## src/rtl/pe_result_collector.sv

```systemverilog
// Output stage of the PEran processing element: buffers final_result words in a FIFO
// and keeps running A/C/G/T counts with a snapshot latched at every frame boundary.
module pe_result_collector #(
    parameter int DEPTH       = 8,
    parameter int CNT_W       = 16,
    parameter int FRAME_WORDS = 4
) (
    input  logic             clk,
    input  logic             reset,
    input  logic             in_valid,
    input  logic [31:0]      in_data,
    output logic             in_ready,
    output logic             out_valid,
    output logic [31:0]      out_data,
    input  logic             out_ready,
    input  logic             clear_counts,
    output logic [CNT_W-1:0] count_a,
    output logic [CNT_W-1:0] count_c,
    output logic [CNT_W-1:0] count_g,
    output logic [CNT_W-1:0] count_t,
    output logic [CNT_W-1:0] words_total,
    output logic [CNT_W-1:0] snap_a,
    output logic [CNT_W-1:0] snap_c,
    output logic [CNT_W-1:0] snap_g,
    output logic [CNT_W-1:0] snap_t,
    output logic             frame_done,
    output logic             sat
);
    localparam int AW = $clog2(DEPTH);
    localparam int SW = CNT_W + 6;
    localparam logic [AW:0]      DEPTH_L   = (AW+1)'(DEPTH);
    localparam logic [SW-1:0]    MAX_S     = {6'd0, {CNT_W{1'b1}}};
    localparam logic [CNT_W-1:0] FRAME_END = CNT_W'(FRAME_WORDS - 1);

    logic [31:0]   mem [DEPTH];
    logic [AW-1:0] wr_ptr;
    logic [AW-1:0] rd_ptr;
    logic [AW:0]   occ;
    logic          accept;
    logic          pop;

    // Handshake flags depend only on registered occupancy, never on the partner's strobe.
    assign in_ready  = (occ < DEPTH_L);
    assign out_valid = (occ != '0);
    assign out_data  = mem[rd_ptr];
    assign accept    = in_valid & in_ready;
    assign pop       = out_valid & out_ready;

    always_ff @(posedge clk) begin
        if (accept) begin
            mem[wr_ptr] <= in_data;
        end
    end

    always_ff @(posedge clk or negedge reset) begin
        if (!reset) begin
            wr_ptr <= '0;
            rd_ptr <= '0;
            occ    <= '0;
        end else begin
            if (accept) wr_ptr <= wr_ptr + 1'b1;
            if (pop)    rd_ptr <= rd_ptr + 1'b1;
            case ({accept, pop})
                2'b10:   occ <= occ + 1'b1;
                2'b01:   occ <= occ - 1'b1;
                default: occ <= occ;
            endcase
        end
    end

    logic [4:0] wc_a, wc_c, wc_g, wc_t;

    always_comb begin
        wc_a = '0;
        wc_c = '0;
        wc_g = '0;
        wc_t = '0;
        for (int i = 0; i < 16; i++) begin
            case (in_data[2*i +: 2])
                2'b00:   wc_a = wc_a + 5'd1;
                2'b01:   wc_c = wc_c + 5'd1;
                2'b10:   wc_g = wc_g + 5'd1;
                default: wc_t = wc_t + 5'd1;
            endcase
        end
    end

    // Returns {overflow, clamped sum}.
    function automatic logic [CNT_W:0] sat_add(input logic [CNT_W-1:0] base, input logic [4:0] inc);
        logic [SW-1:0] s;
        s = {6'd0, base} + {{(CNT_W+1){1'b0}}, inc};
        if (s > MAX_S) sat_add = {1'b1, {CNT_W{1'b1}}};
        else           sat_add = {1'b0, s[CNT_W-1:0]};
    endfunction

    // A clear in the same cycle as an accept zeroes the base, so the word still counts.
    logic [CNT_W-1:0] frame_cnt;
    logic [CNT_W-1:0] base_a, base_c, base_g, base_t, base_w, frame_base;
    logic             sat_base;
    logic [CNT_W:0]   nx_a, nx_c, nx_g, nx_t, nx_w;
    logic             frame_end;

    always_comb begin
        base_a     = clear_counts ? '0 : count_a;
        base_c     = clear_counts ? '0 : count_c;
        base_g     = clear_counts ? '0 : count_g;
        base_t     = clear_counts ? '0 : count_t;
        base_w     = clear_counts ? '0 : words_total;
        frame_base = clear_counts ? '0 : frame_cnt;
        sat_base   = clear_counts ? 1'b0 : sat;
        nx_a       = sat_add(base_a, wc_a);
        nx_c       = sat_add(base_c, wc_c);
        nx_g       = sat_add(base_g, wc_g);
        nx_t       = sat_add(base_t, wc_t);
        nx_w       = sat_add(base_w, 5'd1);
        frame_end  = (frame_base == FRAME_END);
    end

    always_ff @(posedge clk or negedge reset) begin
        if (!reset) begin
            count_a     <= '0;
            count_c     <= '0;
            count_g     <= '0;
            count_t     <= '0;
            words_total <= '0;
            frame_cnt   <= '0;
            snap_a      <= '0;
            snap_c      <= '0;
            snap_g      <= '0;
            snap_t      <= '0;
            frame_done  <= 1'b0;
            sat         <= 1'b0;
        end else begin
            frame_done <= 1'b0;
            if (accept) begin
                count_a     <= nx_a[CNT_W-1:0];
                count_c     <= nx_c[CNT_W-1:0];
                count_g     <= nx_g[CNT_W-1:0];
                count_t     <= nx_t[CNT_W-1:0];
                words_total <= nx_w[CNT_W-1:0];
                sat         <= sat_base | nx_a[CNT_W] | nx_c[CNT_W] | nx_g[CNT_W]
                                        | nx_t[CNT_W] | nx_w[CNT_W];
                if (frame_end) begin
                    frame_cnt  <= '0;
                    snap_a     <= nx_a[CNT_W-1:0];
                    snap_c     <= nx_c[CNT_W-1:0];
                    snap_g     <= nx_g[CNT_W-1:0];
                    snap_t     <= nx_t[CNT_W-1:0];
                    frame_done <= 1'b1;
                end else begin
                    frame_cnt <= frame_base + 1'b1;
                end
            end else if (clear_counts) begin
                count_a     <= '0;
                count_c     <= '0;
                count_g     <= '0;
                count_t     <= '0;
                words_total <= '0;
                frame_cnt   <= '0;
                sat         <= 1'b0;
            end
        end
    end

endmodule

```

## config.mk

```make
export PLATFORM = ihp-sg13g2
export DESIGN_NAME = pe_result_collector
export DESIGN_NICKNAME = d
export VERILOG_FILES = /design/src/rtl/pe_result_collector.sv
export SDC_FILE = /design/constraint.sdc
export NUM_CORES = 1
export LEC_CHECK = 0
export BUFFER_PORTS_ARGS = -buffer_cell sg13g2_buf_2
export CAP_MARGIN = 5
export CELL_PAD_IN_SITES_DETAIL_PLACEMENT = 1
export CELL_PAD_IN_SITES_GLOBAL_PLACEMENT = 1
export CORE_UTILIZATION = 40
export DETAILED_ROUTE_END_ITERATION = 12
export PLACE_DENSITY_LB_ADDON = 0.05
export REMOVE_ABC_BUFFERS = 1
export SKIP_CTS_REPAIR_TIMING = 1
export SLEW_MARGIN = 20
export SYNTH_ARGS = -nofsm -noshare
export SYNTH_HDL_FRONTEND = slang
export SYNTH_SLANG_ARGS = --single-unit
```

## constraint.sdc

```tcl
create_clock -name clk -period 3.2 [get_ports clk]
set_input_delay 0.32 -clock clk [delete_from_list [all_inputs] [get_ports clk]]
set_output_delay 0.32 -clock clk [all_outputs]
set_load 0.005 [all_outputs]
```

## ihp-sg13g2_excerpts/config.mk

```make
# Some lines of ihp-sg13g2/config.mk
# The design's config.mk overrides what is set with ?=.
export DONT_USE_CELLS += \
sg13g2_lgcp_1 \
sg13g2_sighold \
sg13g2_slgcp_1 \
sg13g2_dfrbp_2
export IO_PLACER_V ?= Metal2
export IO_PLACER_H ?= Metal3
export CORE_MARGIN ?= 17.5
export PLACE_DENSITY ?= 0.65
export MIN_ROUTING_LAYER    ?= Metal2
export MAX_ROUTING_LAYER    ?= Metal5
```

## ihp-sg13g2_excerpts/tech.lef

```lef
# Some lines of ihp-sg13g2/lef/sg13g2_tech.lef
LAYER Metal1
  TYPE ROUTING ;
  DIRECTION HORIZONTAL ;
  PITCH 0.42 ;
  WIDTH 0.16 ;
END Metal1
LAYER Metal2
  TYPE ROUTING ;
  DIRECTION VERTICAL ;
  PITCH 0.48 ;
  WIDTH 0.20 ;
END Metal2
LAYER Metal3
  TYPE ROUTING ;
  DIRECTION HORIZONTAL ;
  PITCH 0.42 ;
  WIDTH 0.20 ;
END Metal3
LAYER Metal4
  TYPE ROUTING ;
  DIRECTION VERTICAL ;
  PITCH 0.48 ;
  WIDTH 0.20 ;
END Metal4
LAYER Metal5
  TYPE ROUTING ;
  DIRECTION HORIZONTAL ;
  PITCH 0.42 ;
  WIDTH 0.20 ;
END Metal5
# Some lines of ihp-sg13g2/lef/sg13g2_stdcell.lef
SITE CoreSite
  CLASS CORE ;
  SIZE 0.48 BY 3.78 ;
END CoreSite
```

## ihp-sg13g2_excerpts/setRC.tcl

```tcl
# Some lines of ihp-sg13g2/setRC.tcl
# kohm/um and pF/um, for estimates until the routed wires are extracted.
set_layer_rc -layer Metal2 -resistance 2.53519E-03 -capacitance 1.69121E-04
set_layer_rc -layer Metal3 -resistance 1.54329E-03 -capacitance 1.82832E-04
set_layer_rc -layer Metal4 -resistance 6.31424E-04 -capacitance 1.66454E-04
set_layer_rc -layer Metal5 -resistance 6.84051E-04 -capacitance 8.57431E-05
set_wire_rc -signal -resistance 2.07259E-03 -capacitance 1.73072E-04
set_wire_rc -clock -resistance 2.48603E-03 -capacitance 1.44812E-04
```

## ihp-sg13g2_excerpts/cells.lib

```liberty
/* Parts of the Liberty data used for synthesis and timing (excerpt, values as in the source).
   Cells: for some kinds of gate, the type with the most instances after synthesis (run 1). It also
   covers part of the worst setup path after layout (run 1). Delay tables are given for some arcs of
   that path, cut to the rows and columns near its slews and loads. Further tables are examples,
   with their first few index points only. Everything else is left out. */
/* ihp-sg13g2/lib/sg13g2_stdcell_typ_1p20V_25C.lib */
library (sg13g2_stdcell_typ_1p20V_25C) {
  delay_model : table_lookup;
  capacitive_load_unit (1,pf);
  leakage_power_unit : "1pW";
  time_unit : "1ns";
  voltage_unit : "1V";
  nom_temperature : 25;
  nom_voltage : 1.2;
  operating_conditions (sg13g2_stdcell_typ_1p20V_25C) {
    process : 1;
    temperature : 25;
    voltage : 1.2;
  }
  power_lut_template (POWER_7x7ds1) {
    variable_1 : input_transition_time;
    variable_2 : total_output_net_capacitance;
  }
  lu_table_template (TIMING_DELAY_7x7ds1) {
    variable_1 : input_net_transition;
    variable_2 : total_output_net_capacitance;
  }
  power_lut_template (passive_POWER_7x1ds1) {
    variable_1 : input_transition_time;
  }
  cell (sg13g2_buf_1) {
    area : 7.2576;
    cell_leakage_power : 110.317;
    pin (X) {
      direction : "output";
      function : "A";
    }
    pin (A) {
      direction : "input";
      capacitance : 0.00226339;
    }
  }
  cell (sg13g2_buf_8) {
    area : 23.5872;
    pin (X) {
      direction : "output";
      function : "A";
      timing () {
        related_pin : "A";
        timing_sense : positive_unate;
        timing_type : combinational;
        cell_rise (TIMING_DELAY_7x7ds1) {
          index_1 ("0.0186, 0.0966, 0.174, 0.3294");
          index_2 ("0.001, 0.1872");
          values ( \
            "0.0558704, 0.128711", \
            "0.0936785, 0.167695", \
            "0.118276, 0.194256", \
            "0.153844, 0.234287" \
          );
        }
      }
    }
    pin (A) {
      direction : "input";
      capacitance : 0.00856578;
    }
  }
  cell (sg13g2_dfrbpq_1) {
    area : 48.9888;
    cell_leakage_power : 510.516;
    pin (Q) {
      direction : "output";
      function : "IQ";
    }
    pin (CLK) {
      direction : "input";
      capacitance : 0.00276968;
      internal_power () {
        rise_power (passive_POWER_7x1ds1) {
          index_1 ("0.0186, 0.0966");
          values ( \
            "0.0110468, 0.0106605" \
          );
        }
      }
    }
    pin (D) {
      direction : "input";
      capacitance : 0.00141962;
    }
    pin (RESET_B) {
      direction : "input";
      capacitance : 0.00508666;
    }
    ff (IQ,IQN) {
      clear : "RESET_B'";
      clocked_on : "CLK";
      next_state : "D";
    }
  }
  cell (sg13g2_mux2_1) {
    area : 18.144;
    cell_leakage_power : 246.339;
    pin (X) {
      direction : "output";
      function : "(!S*A0)+(S*A1)";
      internal_power () {
        related_pin : "S";
        rise_power (POWER_7x7ds1) {
          index_1 ("0.0186, 0.0966, 0.174");
          index_2 ("0.001, 0.0234");
          values ( \
            "0.00907677, 0.00945737", \
            "0.00898543, 0.00934673", \
            "0.00895423, 0.00924473" \
          );
        }
      }
    }
    pin (A0) {
      direction : "input";
      capacitance : 0.00278055;
    }
    pin (A1) {
      direction : "input";
      capacitance : 0.00288461;
    }
    pin (S) {
      direction : "input";
      capacitance : 0.00505031;
    }
  }
  cell (sg13g2_nand2_1) {
    area : 7.2576;
    cell_leakage_power : 81.2456;
    pin (Y) {
      direction : "output";
      function : "!(A*B)";
      timing () {
        related_pin : "A";
        timing_sense : negative_unate;
        timing_type : combinational;
        cell_fall (TIMING_DELAY_7x7ds1) {
          index_1 ("0.0186, 0.0966");
          index_2 ("0.001, 0.0234");
          values ( \
            "0.0301493, 0.124142", \
            "0.0529312, 0.165599" \
          );
        }
      }
    }
    pin (A) {
      direction : "input";
      capacitance : 0.00288593;
    }
    pin (B) {
      direction : "input";
      capacitance : 0.00297812;
    }
  }
  cell (sg13g2_o21ai_1) {
    area : 9.072;
    pin (Y) {
      direction : "output";
      function : "!((A1+A2)*B1)";
      timing () {
        related_pin : "A1";
        timing_sense : negative_unate;
        timing_type : combinational;
        cell_rise (TIMING_DELAY_7x7ds1) {
          index_1 ("0.0186, 0.0966, 0.174");
          index_2 ("0.001, 0.0234, 0.039");
          values ( \
            "0.0668415, 0.223627, 0.330984", \
            "0.0953483, 0.256032, 0.363672", \
            "0.113884, 0.283765, 0.391799" \
          );
        }
      }
    }
    pin (A1) {
      direction : "input";
      capacitance : 0.00337155;
    }
    pin (A2) {
      direction : "input";
      capacitance : 0.0033406;
    }
    pin (B1) {
      direction : "input";
      capacitance : 0.00320963;
    }
  }
  cell (sg13g2_xnor2_1) {
    area : 14.5152;
    pin (Y) {
      direction : "output";
      function : "!(A^B)";
      timing () {
        related_pin : "A";
        timing_sense : non_unate;
        timing_type : combinational;
        cell_rise (TIMING_DELAY_7x7ds1) {
          index_1 ("0.174, 0.3294, 0.6408");
          index_2 ("0.001, 0.0234");
          values ( \
            "0.0990472, 0.246367", \
            "0.12188, 0.295512", \
            "0.150674, 0.374493" \
          );
        }
      }
    }
    pin (A) {
      direction : "input";
      capacitance : 0.00562179;
    }
    pin (B) {
      direction : "input";
      capacitance : 0.00508831;
    }
  }
}
```

# Yosys cells after proc, flatten, opt, wreduce, memory -nomap -nowiden
# Memories as Yosys holds them, arrays and structs flattened.
# Index checks and enable logic that the tools add are counted.
dict set report op_classes {
  addsub 70
  magnitude_cmp 6
  n_eq_ne 35
  muxes 89
  bitwise_logic 7
  reduce_logical 35
}
# operator count
set op_table {}
lappend op_table {{$add 5x1->5 const B} 60}
lappend op_table {{$mux 5} 60}
lappend op_table {{$mux 16} 13}
lappend op_table {{$gt 17x16->1 const B} 5}
lappend op_table {{$mux 17} 5}
lappend op_table {{$add 16x5->17} 4}
lappend op_table {{$reduce_or 3->1} 16}
lappend op_table {{$eq 2x1->1 const B} 17}
lappend op_table {{$eq 2x2->1 const B} 17}
lappend op_table {{$logic_not 2->1} 16}
lappend op_table {{$add 16x1->17 const B} 1}
lappend op_table {{$add 16x1->16 const B} 1}
lappend op_table {{$eq 16x2->1 const B} 1}
lappend op_table {{$mux 1} 10}
lappend op_table {{$pmux 4 s2} 1}
lappend op_table {{$add 3x1->3 const B} 2}
lappend op_table {{$or 1x1->1} 5}
lappend op_table {{$add 4x1->4 const B} 1}
lappend op_table {{$lt 4x4->1 const B} 1}
lappend op_table {{$reduce_bool 4->1} 1}
lappend op_table {{$sub 4x1->4 const B} 1}
lappend op_table {{$and 1x1->1} 2}
lappend op_table {{$reduce_and 2->1} 1}
lappend op_table {{$reduce_bool 2->1} 1}
dict set report totals {
  register_bits 172
  ramBits 256
  input_bits 37
  output_inout_bits 180
  elab_cells 258
  mem_count 1
}
# name words width read_ports rd_ports_with_merged_regs write_ports line
set mem_list {}
lappend mem_list {mem 8 32 1 0 1 35} ;# logic [31:0] mem [DEPTH];

# Longest topological paths before layout
# Gate-level depths: netlist (run 1).
dict set report logic_depth {
  depth_word 41
  mapped_depth 26
  mapped_depth_nobuf 16
}

# Worst setup path after synthesis (run 1)
# Ideal clock, no wire load.
dict set report synth_timing {
  kind {input port to flip-flop}
  from {in in_data[7]}
  to {reg snap_g[14]}
  setup_ps 117
  arrival_time_ps 3049
  required_ps 3083
  slack_ps 34
  cell_stages 21
  n_path_buf 5
  path_cell_list {buf_4 nor2b_1 buf_4 xnor2_1 xnor2_1 xor2_1 mux2_1 nor3_2 a21o_1 a22oi_1 o21ai_1 buf_4 xor2_1 mux2_1 nor4_1 a221oi_1 buf_8 or4_1 buf_1 a221oi_1 a21o_1}
}
dict set report synth_via {
  elab_chain_len 29
}
# element line
set synth_rtl {}
lappend synth_rtl {{from (decl)} 11} ;# input logic [31:0] in_data,
lappend synth_rtl {{$eq 2x2->1 *} 79} ;# case (in_data[2*i +: 2])
lappend synth_rtl {{$mux 5 *} 79}
lappend synth_rtl {{$add 5x1->5} 82} ;# 2'b10: wc_g = wc_g + 5'd1;
lappend synth_rtl {{$mux 5 *} 79}
lappend synth_rtl {{$add 5x1->5} 82}
lappend synth_rtl {{$mux 5 *} 79}
lappend synth_rtl {{$add 5x1->5} 82}
lappend synth_rtl {{$mux 5 *} 79}
lappend synth_rtl {{[... 13 more ...]} n/a}
lappend synth_rtl {{$mux 5 *} 79}
lappend synth_rtl {{$add 5x1->5} 82}
lappend synth_rtl {{$mux 5 *} 79}
lappend synth_rtl {{$add 5x1->5} 82}
lappend synth_rtl {{$mux 5 *} 79}
lappend synth_rtl {{$add 16x5->17 *} 91} ;# s = {6'd0, base} + {{(CNT_W+1){1'b0}}, inc};
lappend synth_rtl {{$gt 17x16->1} 92} ;# if (s > MAX_S) sat_add = {1'b1, {CNT_W{1'b1}}};
lappend synth_rtl {{$mux 17 *} 92}
lappend synth_rtl {{to (signal assigned)} 147} ;# snap_g <= nx_g[CNT_W-1:0];
lappend synth_rtl {{to (decl)} 24} ;# output logic [CNT_W-1:0] snap_g,
# Mark *: on every way between the ends. The rest lies on a longest branch, timed or not.
# A chain may end at the register's enable or synchronous reset.

# Final worst setup path (run 1)
dict set report layout_timing {
  from {in in_data[7]}
  to {reg snap_g[10]}
}
# The elaborated chain is that of the path after synthesis.

# Use of the excerpt's cells after synthesis (run 1)
# cell_type count area_um2
set synth_cells_by_type {}
lappend synth_cells_by_type {dfrbpq_1 428 20967.2}
lappend synth_cells_by_type {mux2_1 354 6423.0}
lappend synth_cells_by_type {buf_1 247 1792.6}
lappend synth_cells_by_type {nand2_1 226 1640.2}
lappend synth_cells_by_type {o21ai_1 173 1569.5}
lappend synth_cells_by_type {xnor2_1 128 1857.9}
lappend synth_cells_by_type {buf_8 17 401.0}
lappend synth_cells_by_type {{other types (33)} 1232 14081.1}
lappend synth_cells_by_type {total 2805 48732.5}

# Slew, load and delay along the final worst setup path (run 1)
# With extracted wires. A load is pins plus wire; the timer also models wire resistance, so a delay can differ from the table's value at that load.
dict set report layout_path_start {
  kind {input port to flip-flop}
  input_arrival_ns 0.3200
}
# cell_type arc edges input_wire_delay_ns input_transition_ns output_load_pF arc_delay_ns
set layout_arcs {}
lappend layout_arcs {buf_8 A->X rise->rise 0.0001 0.0003 0.0071 0.0494}
lappend layout_arcs {nor2b_2 B_N->Y rise->rise 0.0001 0.0163 0.0046 0.0882}
lappend layout_arcs {buf_2 A->X rise->rise 0.0000 0.0381 0.0129 0.0837}
lappend layout_arcs {xnor2_1 B->Y rise->rise 0.0002 0.0375 0.0184 0.1586}
lappend layout_arcs {xnor2_1 A->Y rise->rise 0.0006 0.1764 0.0131 0.1790}
lappend layout_arcs {buf_1 A->X rise->rise 0.0003 0.1439 0.0092 0.1199}
lappend layout_arcs {xor2_1 B->X rise->rise 0.0001 0.0492 0.0119 0.1499}
lappend layout_arcs {buf_1 A->X rise->rise 0.0002 0.1218 0.0124 0.1235}
lappend layout_arcs {a21oi_1 B1->Y rise->fall 0.0001 0.0608 0.0047 0.0450}
lappend layout_arcs {o21ai_1 A1->Y fall->rise 0.0000 0.0535 0.0129 0.1639}
lappend layout_arcs {a21o_1 A1->X rise->rise 0.0002 0.1596 0.0123 0.1734}
lappend layout_arcs {buf_1 A->X rise->rise 0.0001 0.0645 0.0046 0.0797}
lappend layout_arcs {buf_1 A->X rise->rise 0.0001 0.0297 0.0034 0.0613}
lappend layout_arcs {nand2_1 A->Y rise->fall 0.0000 0.0239 0.0131 0.0830}
lappend layout_arcs {xnor2_1 B->Y fall->rise 0.0002 0.0837 0.0111 0.1339}
lappend layout_arcs {mux2_2 S->X rise->fall 0.0001 0.1233 0.0310 0.2520}
lappend layout_arcs {nor4_2 C->Y fall->rise 0.0006 0.0806 0.0090 0.1587}
lappend layout_arcs {nor4_2 A->Y rise->fall 0.0001 0.1376 0.0063 0.0816}
lappend layout_arcs {a221oi_1 A2->Y fall->rise 0.0001 0.0524 0.0174 0.2786}
lappend layout_arcs {buf_8 A->X rise->rise 0.0004 0.2741 0.0439 0.1592}
lappend layout_arcs {buf_8 A->X rise->rise 0.0004 0.0446 0.0111 0.0724}
lappend layout_arcs {nor3_2 C->Y rise->fall 0.0001 0.0203 0.0189 0.0433}
lappend layout_arcs {buf_1 A->X fall->fall 0.0002 0.0672 0.0062 0.0860}
lappend layout_arcs {a21o_1 A2->X fall->fall 0.0001 0.0298 0.0080 0.1253}
lappend layout_arcs {a221oi_1 B2->Y fall->rise 0.0001 0.0409 0.0018 0.1232}
dict set report layout_path_end {
  arrival_time_ns 3.3970
  required_ns 3.3475
  slack_ns -0.0496
}

==> impl_metrics.toml, run 1 <==
[placed_design]
gp_congestion = 0.478
dp_hpwl_um = 91400
place_ws_ns = -0.521
dp.cells = 3501
portBuffers = 216

[clock_network]
numCtsBuffers = 63
clk-insertion-delay-late_ns = 0.31
cts_tree = "built"
path_clk_slew_ns = 0.03
h-tree-depth = 3
clkSinkCount = 428
cts_buffer_depth = 3
cts-root-buf = "buf_16"

[run_status]
violations = "setup timing"
status = "finished, violations left"

[logic_synthesis]
ys.flop_type = "dfrbpq_1"
syn_inst = 2805
postSynthAreaPerCell_um2 = 17.4
ys_ff_latch = 428
yosys.area.top_type_share_pct = 43.0
ys_seq_area_share_pct = 43.0
synth-simple-area-share_pct = 16.3
yosysUniqueCellTypes = 40
yosys-top-cells-area = "dfrbpq_1 (43%), mux2_1 (13%), mux4_1 (5.0%)"
ys.warnings.count = 1
synth_comb_area_leader = "multiplexers"
muxShareOfSynthArea_pct = 18.2
synth_compound_area_share_pct = 9.32
synth_area_um2 = 48700
synth_xor_xnor_area_share_pct = 5.45
yosysTopAreaCell = "dfrbpq_1"

[routing]
drt-metal2-wl_um = 62800
wl_metal3_um = 51700
ant_nets = 0
first_pass_iters = 5
wl_per_cell_um = 31.8
routed-wl-metal4_um = 1130
viasPerCell = 6.09
drtIter0Drc = 907
drc_errors = 0
totalWireLength_um = 116000
num_vias = 22100

[floorplanning]
start_util_pct = 40.7
rows = 91
nWellTaps = 0
dieArea_um2 = 147000
core_um2 = 120000
die_w_um = 384
io_pins = 217
die_h_um = 384

[worst_setup_path]
rr_startpoint = "count_t[1]$_DFF_PN0_"
end_kind = "flip-flop"
crit_end = "snap_g[10]$_DFFE_PN0P_"
path_max_fanout = 7
crit_start = "in_data[7]"
start_kind = "input pin"
r2r_setup_slack_ns = 0.98
r2r_cells = 15
rr_endpoint = "count_t[3]$_DFF_PN0_"
arrival_ns = 3.40
crit_required_ns = 3.35
critical_path_class = "input pin to flip-flop"

[timing]
rsz0062_at_grt = "yes"
hold_slack_ns = 0.286
slew_headroom_pct = 77.0
setup-violations-final = 10
fin_crit_sh_pct = 102
fin_skew_ns = 0.0164
finalHoldViolations = 0
fin_ws_ns = -0.0496
drv_fanout = 0
tightest_slew_ns = 0.577
fmax_ghz = 0.308
layout_min_cycle_time_ns = 3.25
maxSlewViolCount = 0

[grt]
grt-ovfl-total = 0
grt_max_degree = 9
antenna_found_initial = 0
grt.total_usage_pct = 9.89
grt_pass1_wl_um = 174000
grt_pass1_vias = 23700

[finish]
diodes = 0
layoutNonFillerInstCount = 3638
drive_above_1_share_pct = 13.5
n_fill_cell = 7980
area_growth_pct = 19.2
layout_common_cells = "buf_1 (532), dfrbpq_1 (428), mux2_1 (352), buf_2 (289), tiehi (256)"
final_nets = 3673
regMostFlops = "mem"
layout_commonest_cell = "buf_1"
largest_reg_flops = 256

[run]
maxCapViolCount = 0

[power]
p_per_area_nw_per_um2 = 352
leakagePower_nw = 3890
totalPowerFinal_w = 0.0205
ir_drop_uv = 5290

[hold_path]
hp-class = "input pin to async pin"
-- cells in the mapped netlist (2+ instances only) --
cell type and number:
buf_4 41, nand3b_1 9, nor2_1 170, a21o_1 45, and4_1 16, xor2_1 55
a22oi_1 60, nor3_1 71, nand3_1 86, dfrbpq_1 428, inv_1 82, xnor2_1 128
nor4_2 2, a21o_2 2, and3_1 19, nand2_1 226, mux2_1 354, nand4_1 46
nor3_2 7, o21ai_1 173, mux4_1 64, nor2_2 5, and2_1 56, a21oi_1 108
or2_1 28, buf_1 247, or4_1 8, a221oi_1 47, or3_1 8, nor4_1 27
nor2b_2 4, nor2b_1 61, buf_2 49, a21oi_2 4, buf_8 17, buf_16 2
nand2b_1 47
-- cell families (layout without fill, tap and decap cells) --
| group | Yosys count | count (layout) |
|---|---|---|
| muxes | 418 | 418 |
| other | 1 | 256 |
| buffers and inverters | 438 | 1016 |
| AOI/OAI and AO/OA | 439 | 439 |
| xor gates and xnor gates | 183 | 183 |
| and+or+nand+nor | 898 | 898 |
| DFF | 428 | 428 |
-- cell type report --
type	instances	area [µm²]	area share [%]
sequential	428	21000	36.1
timing repair buffer	867	7520	13.0
inverter	82	448	0.771
clock buffer	66	2970	5.12
tie	256	1860	3.20
clock inverter	1	5.44	0.00937
multi-input combinational	1938	24300	41.9
-- through the flow --
stage / instance area [µm²] / setup TNS (ns) / util (%)
after floorplan: 47300 / -128.44 / -
after global placement: 53900 / -22.39 / 44.9
after detailed placement: 53900 / -33.61 / 44.9
after CTS: 56800 / -2.77 / 47.4
after global routing: 58100 / -5.72 / 48.5
final: 58100 / -0.191 / 48.5
-- worst min path at each step --
| stage | startpoint | endpoint | slack [ns] | cells past startpoint |
|---|---|---|---|---|
| 5_1_grt | reset | snap_t[13]$_DFFE_PN0P_ | 0.26 | 1 |
| 3_3_place_gp | snap_a[5]$_DFFE_PN0P_ | snap_a[5]$_DFFE_PN0P_ | 0.28 | 2 |
| 4_1_cts | reset | snap_t[13]$_DFFE_PN0P_ | 0.24 | 1 |
| 3_5_place_dp | snap_a[0]$_DFFE_PN0P_ | snap_a[0]$_DFFE_PN0P_ | 0.28 | 2 |
| 2_1_floorplan | snap_a[7]$_DFFE_PN0P_ | snap_a[7]$_DFFE_PN0P_ | 0.27 | 2 |
| 6_report | reset | snap_t[13]$_DFFE_PN0P_ | 0.29 | 1 |
-- report_power, final --
group	internal [W]	switching, W	total (W)
logic	0.00328	0.00252	0.00580
clock network	0.00297	0.00162	0.00460
registers	0.00943	0.000632	0.0101
-- per-layer routing --
layer / GRT usage, % / share of wire (%) / up-vias
Metal1: - / - / 11500
Metal2: 24.1 / 54 / 10400
Metal3: 16.2 / 45 / 206
Metal4: 0.0170 / 0.98 / 0
Metal5: 0 / 0 / -
-- critical path, cell delays in order --
cell,delay [ns]
buf_8,0.05
nor2b_2,0.09
buf_2,0.08
xnor2_1,0.16
xnor2_1,0.18
buf_1,0.12
xor2_1,0.15
buf_1,0.12
a21oi_1,0.04
o21ai_1,0.16
a21o_1,0.17
buf_1,0.08
buf_1,0.06
nand2_1,0.08
xnor2_1,0.13
mux2_2,0.25
nor4_2,0.16
nor4_2,0.08
a221oi_1,0.28
buf_8,0.16
buf_8,0.07
nor3_2,0.04
buf_1,0.09
a21o_1,0.13
a221oi_1,0.12
No activity file was read; power rests on OpenSTA's default activity.
==> run 2: changes to the inputs <==
--- a/config.mk
+++ b/config.mk
@@ -9,11 +9,11 @@
 export CAP_MARGIN = 5
 export CELL_PAD_IN_SITES_DETAIL_PLACEMENT = 1
 export CELL_PAD_IN_SITES_GLOBAL_PLACEMENT = 1
+export CORE_MARGIN = 22
 export CORE_UTILIZATION = 40
 export DETAILED_ROUTE_END_ITERATION = 12
 export PLACE_DENSITY_LB_ADDON = 0.05
 export REMOVE_ABC_BUFFERS = 1
-export SKIP_CTS_REPAIR_TIMING = 1
 export SLEW_MARGIN = 20
 export SYNTH_ARGS = -nofsm -noshare
 export SYNTH_HDL_FRONTEND = slang
==> impl_metrics.toml, run 2 (same netlist as run 1, synthesis figures left out) <==
[finish]
layout_common_cells = "buf_1 (594), dfrbpq_1 (428), mux2_1 (351), buf_2 (285), tiehi (256)"
diodes = 0
drive_above_1_share_pct = 12.9
area_growth_pct = 19.9
layout_commonest_cell = "buf_1"
regMostFlops = "mem"
n_fill_cell = 8147
seq_area_um2 = 21000
largest_reg_flops = 256
final_nets = 3734
multiInputGateArea_um2 = 24300

[timing]
setup-violations-final = 0
fmax_ghz = 0.319
drv_fanout = 0
tightest_slew_ns = 0.741
hold_slack_ns = 0.261
layout_min_cycle_time_ns = 3.13
fin_crit_sh_pct = 97.9
rsz0062_at_grt = "yes"
fin_skew_ns = 0.00937
finalHoldViolations = 0
slew_headroom_pct = 70.4
maxSlewViolCount = 0

[worst_setup_path]
slowest_delay_ns = 0.20
arrival_ns = 3.30
rr_startpoint = "count_t[1]$_DFF_PN0_"
path_buf_inv = 11
rr_endpoint = "snap_t[2]$_DFFE_PN0P_"
crit_required_ns = 3.36
cpLargestDelayFamily = "buffers and inverters"
end_kind = "flip-flop"
crit_path_frequent_cell = "buf_2"
critical_path_class = "input pin to flip-flop"
r2r_setup_slack_ns = 0.94
path_max_fanout = 7
cpMaxStageDelayCell = "a221oi_1"
crit_start = "in_data[5]"
r2r_cells = 15
cp.depth = 27
start_kind = "input pin"
crit_end = "snap_t[7]$_DFFE_PN0P_"

[floorplanning]
die_w_um = 393
io_pins = 217
nWellTaps = 0
core_um2 = 121000
start_util_pct = 40.2
rows = 92
dieArea_um2 = 154000
die_h_um = 393

[clock_network]
cts_buffer_depth = 3
clk-insertion-delay-late_ns = 0.30
numCtsBuffers = 63
cts-root-buf = "buf_16"
h-tree-depth = 3
clkSinkCount = 428
path_clk_slew_ns = 0.03
cts_tree = "built"

[routing]
num_vias = 22600
drtIter0Drc = 1085
totalWireLength_um = 118000
viasPerCell = 6.11
drc_errors = 0
ant_nets = 0
first_pass_iters = 5
wl_per_cell_um = 32.0

[grt]
grt_pass1_wl_um = 178000
antenna_found_initial = 0
grt.total_usage_pct = 9.68
grt_pass1_vias = 24200
grt_max_degree = 9
grt-ovfl-total = 0

[placed_design]
gp_congestion = 0.499
dp_hpwl_um = 92800
portBuffers = 216

[power]
p_per_area_nw_per_um2 = 351
leakagePower_nw = 3950
ir_drop_uv = 10800
totalPowerFinal_w = 0.0205

[run_status]
status = "completed"

[run]
maxCapViolCount = 0

[hold_path]
min_from = "clear_counts"
hp-class = "input pin to flip-flop"
run 2: final cells by class:
type / count / area share, %
Tie cell: 256 / 3.18
Multi-Input combinational cell: 1938 / 41.5
Clock inverter: 1 / 0.0186
Timing Repair Buffer: 928 / 13.6
Inverter: 82 / 0.767
Clock buffer: 65 / 5.04
Sequential cell: 428 / 35.9
run 2: routing by layer:
metal	global-route usage [%]	wire [µm]	vias up
Metal1	-	-	11700
Metal2	23.8	64100	10600
Metal3	15.7	52500	316
Metal4	0.00545	1660	2
Metal5	0	23	-
run 2: repair_timing:
item                       CTS  global route
setup buffers               11            88
gates resized for setup     10           109
hold buffers                 0             0
setup endpoints to repair   66           129
pin swaps                    8            76
run 2: worst min-delay path by stage:
stage                        endpoint  slack [ns]  cells after the start
2_1_floorplan   snap_a[7]$_DFFE_PN0P_        0.27                      2
3_3_place_gp    snap_a[7]$_DFFE_PN0P_        0.27                      2
3_5_place_dp   snap_a[12]$_DFFE_PN0P_        0.28                      2
4_1_cts          count_g[8]$_DFF_PN0_        0.19                      2
5_1_grt          count_g[8]$_DFF_PN0_        0.19                      2
6_report         count_g[8]$_DFF_PN0_        0.26                      2
run 2: power by group:
| group | internal [W] | switching (W) |
|---|---|---|
| Sequential | 0.00943 | 0.000630 |
| Combinational | 0.00331 | 0.00254 |
| Clock | 0.00295 | 0.00166 |
run 2: worst register-to-register path: cells and delay by family, from the launching register on:
kind / cells / stage delay (ns)
compound gates: 4 / 0.47
buf+inv: 5 / 0.58
flops: 1 / 0.22
mux: 1 / 0.22
simple gates: 5 / 0.64
run 2: per-stage QoR:
step | utilization (%) | setup slack [ns] | instances | cell area, µm² | setup TNS (ns)
3_3_place_gp | 44.6 | -0.460 | 3539 | 54100 | -35.34
3_5_place_dp | 44.6 | -0.532 | 3539 | 54100 | -46.64
4_1_cts | 47.1 | -0.00206 | 3616 | 57200 | -0.00206
6_report | 48.2 | 0.0678 | 3698 | 58500 | 0
2_1_floorplan | - | -0.958 | 2704 | 47300 | -128.44
5_1_grt | 48.2 | -0.0606 | 3698 | 58500 | -1.35
==> run 3: changes to the inputs <==
==> constraint.sdc (replaced) <==
create_clock -name clk -period 2.8 [get_ports clk]
set_input_delay 0.28 -clock clk [delete_from_list [all_inputs] [get_ports clk]]
set_output_delay 0.28 -clock clk [all_outputs]
set_load 0.005 [all_outputs]
==> impl_metrics.toml, run 3 (same netlist as run 1, synthesis figures left out) <==
[worst_setup_path]
crit_start = "in_data[4]"
rr_endpoint = "snap_t[10]$_DFFE_PN0P_"
arrival_ns = 3.28
r2r_setup_slack_ns = 0.50
crit_end = "snap_t[10]$_DFFE_PN0P_"
rr_startpoint = "count_t[1]$_DFF_PN0_"
path_max_fanout = 8
crit_required_ns = 2.96
critical_path_class = "input pin to flip-flop"
start_kind = "input pin"
r2r_cells = 16
end_kind = "flip-flop"

[clock_network]
cts-root-buf = "buf_16"
clkSinkCount = 428
numCtsBuffers = 63
h-tree-depth = 3
cts_tree = "built"
postCtsHoldBufs = 0
clk-insertion-delay-late_ns = 0.31
cts_buffer_depth = 3
path_clk_slew_ns = 0.03

[floorplanning]
die_h_um = 393
die_w_um = 393
core_um2 = 121000
dieArea_um2 = 154000
io_pins = 217
start_util_pct = 40.2
rows = 92
nWellTaps = 0

[timing]
tightest_slew_ns = 0.496
fin_ws_ns = -0.314
setup-violations-final = 121
fmax_ghz = 0.321
finalHoldViolations = 0
layout_min_cycle_time_ns = 3.11
drv_fanout = 0
fin_crit_sh_pct = 111
rsz0062_at_grt = "yes"
maxSlewViolCount = 0
slew_headroom_pct = 80.2
fin_skew_ns = 0.0147

[routing]
drc_errors = 0
routed-wl-metal4_um = 1700
num_vias = 23100
drt-metal2-wl_um = 67000
totalWireLength_um = 121000
drtIter0Drc = 1078
first_pass_iters = 5
wl_metal3_um = 52500
wl_per_cell_um = 31.5
viasPerCell = 6.01
ant_nets = 0

[grt]
grt_pass1_wl_um = 181000
grt-ovfl-total = 0
grt_max_degree = 9
antenna_found_initial = 0
grt.total_usage_pct = 9.87
grt_pass1_vias = 24700

[placed_design]
portBuffers = 216
gp_congestion = 0.504
dp.cells = 3644
dp_hpwl_um = 94200
place_ws_ns = -0.832

[finish]
diodes = 0
regMostFlops = "mem"
layout_commonest_cell = "buf_1"
layout_common_cells = "buf_1 (675), dfrbpq_1 (428), mux2_1 (351), buf_2 (317), tiehi (256)"
layoutNonFillerInstCount = 3844
final_nets = 3880
final_core_util_pct = 49.9
area_growth_pct = 24.3
drive_above_1_share_pct = 16.2
largest_reg_flops = 256

[run_status]
status = "finished, violations left"
violations = "setup timing"

[run]
maxCapViolCount = 0

[hold_path]
min_from = "in_data[0]"
hp-class = "input pin to flip-flop"

[power]
leakagePower_nw = 3830
ir_drop_uv = 7660
p_per_area_nw_per_um2 = 391
totalPowerFinal_w = 0.0237
==> run 3: stage by stage <==
| stage | hold slack (ns) | TNS (ns) | instance area (µm²) |
|---|---|---|---|
| 5_1_grt | 0.125 | -40.09 | 60600 |
| 4_1_cts | 0.132 | -8.48 | 59000 |
| 6_report | 0.181 | -18.33 | 60600 |
| 2_1_floorplan | 0.270 | -270.83 | 47300 |
| 3_5_place_dp | 0.280 | -83.56 | 55000 |
| 3_3_place_gp | 0.274 | -74.61 | 55000 |
==> run 3: repair_timing <==
| item | in CTS | in global routing |
|---|---|---|
| setup buffers | 66 | 100 |
| gates resized for setup | 105 | 169 |
| endpoints found under the setup margin | 129 | 129 |
| pin swaps | 91 | 178 |
==> run 3: critical path, stage by stage <==
cell and delay (ns):
buf_16 0.06, nand2_2 0.05, xor2_1 0.10, buf_2 0.11, xor2_1 0.14, buf_8 0.11
mux2_1 0.17, buf_1 0.07, buf_1 0.06, or4_1 0.17, buf_1 0.09, and4_1 0.11
a221oi_1 0.11, o21ai_1 0.15, buf_1 0.11, nor4_2 0.15, or3_1 0.13, a221oi_1 0.06
buf_1 0.10, nor3_1 0.11, a221oi_1 0.07, buf_2 0.12, buf_8 0.09, buf_2 0.07
nor2_2 0.10, buf_8 0.12, mux2_1 0.17, o21ai_1 0.11
==> run 3: how the worst min path moves through the flow <==
stage / slack (ns) / cells past startpoint / endpoint
5_1_grt: 0.12 / 2 / mem[7][0]$_DFFE_PP_
4_1_cts: 0.13 / 2 / mem[7][0]$_DFFE_PP_
6_report: 0.18 / 2 / mem[7][0]$_DFFE_PP_
3_5_place_dp: 0.28 / 2 / snap_a[7]$_DFFE_PN0P_
2_1_floorplan: 0.27 / 2 / snap_a[7]$_DFFE_PN0P_
3_3_place_gp: 0.27 / 2 / snap_a[5]$_DFFE_PN0P_
==> run 3: cell type report <==
cell class                 instances  area (µm²)
clock buffer                      65        2950
clock inverter                     1        10.9
fill                            8107       60800
inverter                          82         454
multi-input combinational       1938       24600
sequential                       428       21000
tie                              256        1860
timing repair buffer            1074        9720
==> run 3: power breakdown <==
part           internal (W)  total, W  switching (W)
combinational       0.00392   0.00693        0.00301
clock               0.00338   0.00528        0.00190
sequential           0.0108    0.0115       0.000711
total                0.0181    0.0237        0.00562
==> run 3: routing by layer <==
metal   vias to the layer above  share of wire (%)  track usage (%)
Metal1                    11900                  -                -
Metal2                    10800                 55             24.7
Metal3                      304                 43             15.7
Metal4                        3                1.4           0.0245
Metal5                        -              0.028                0
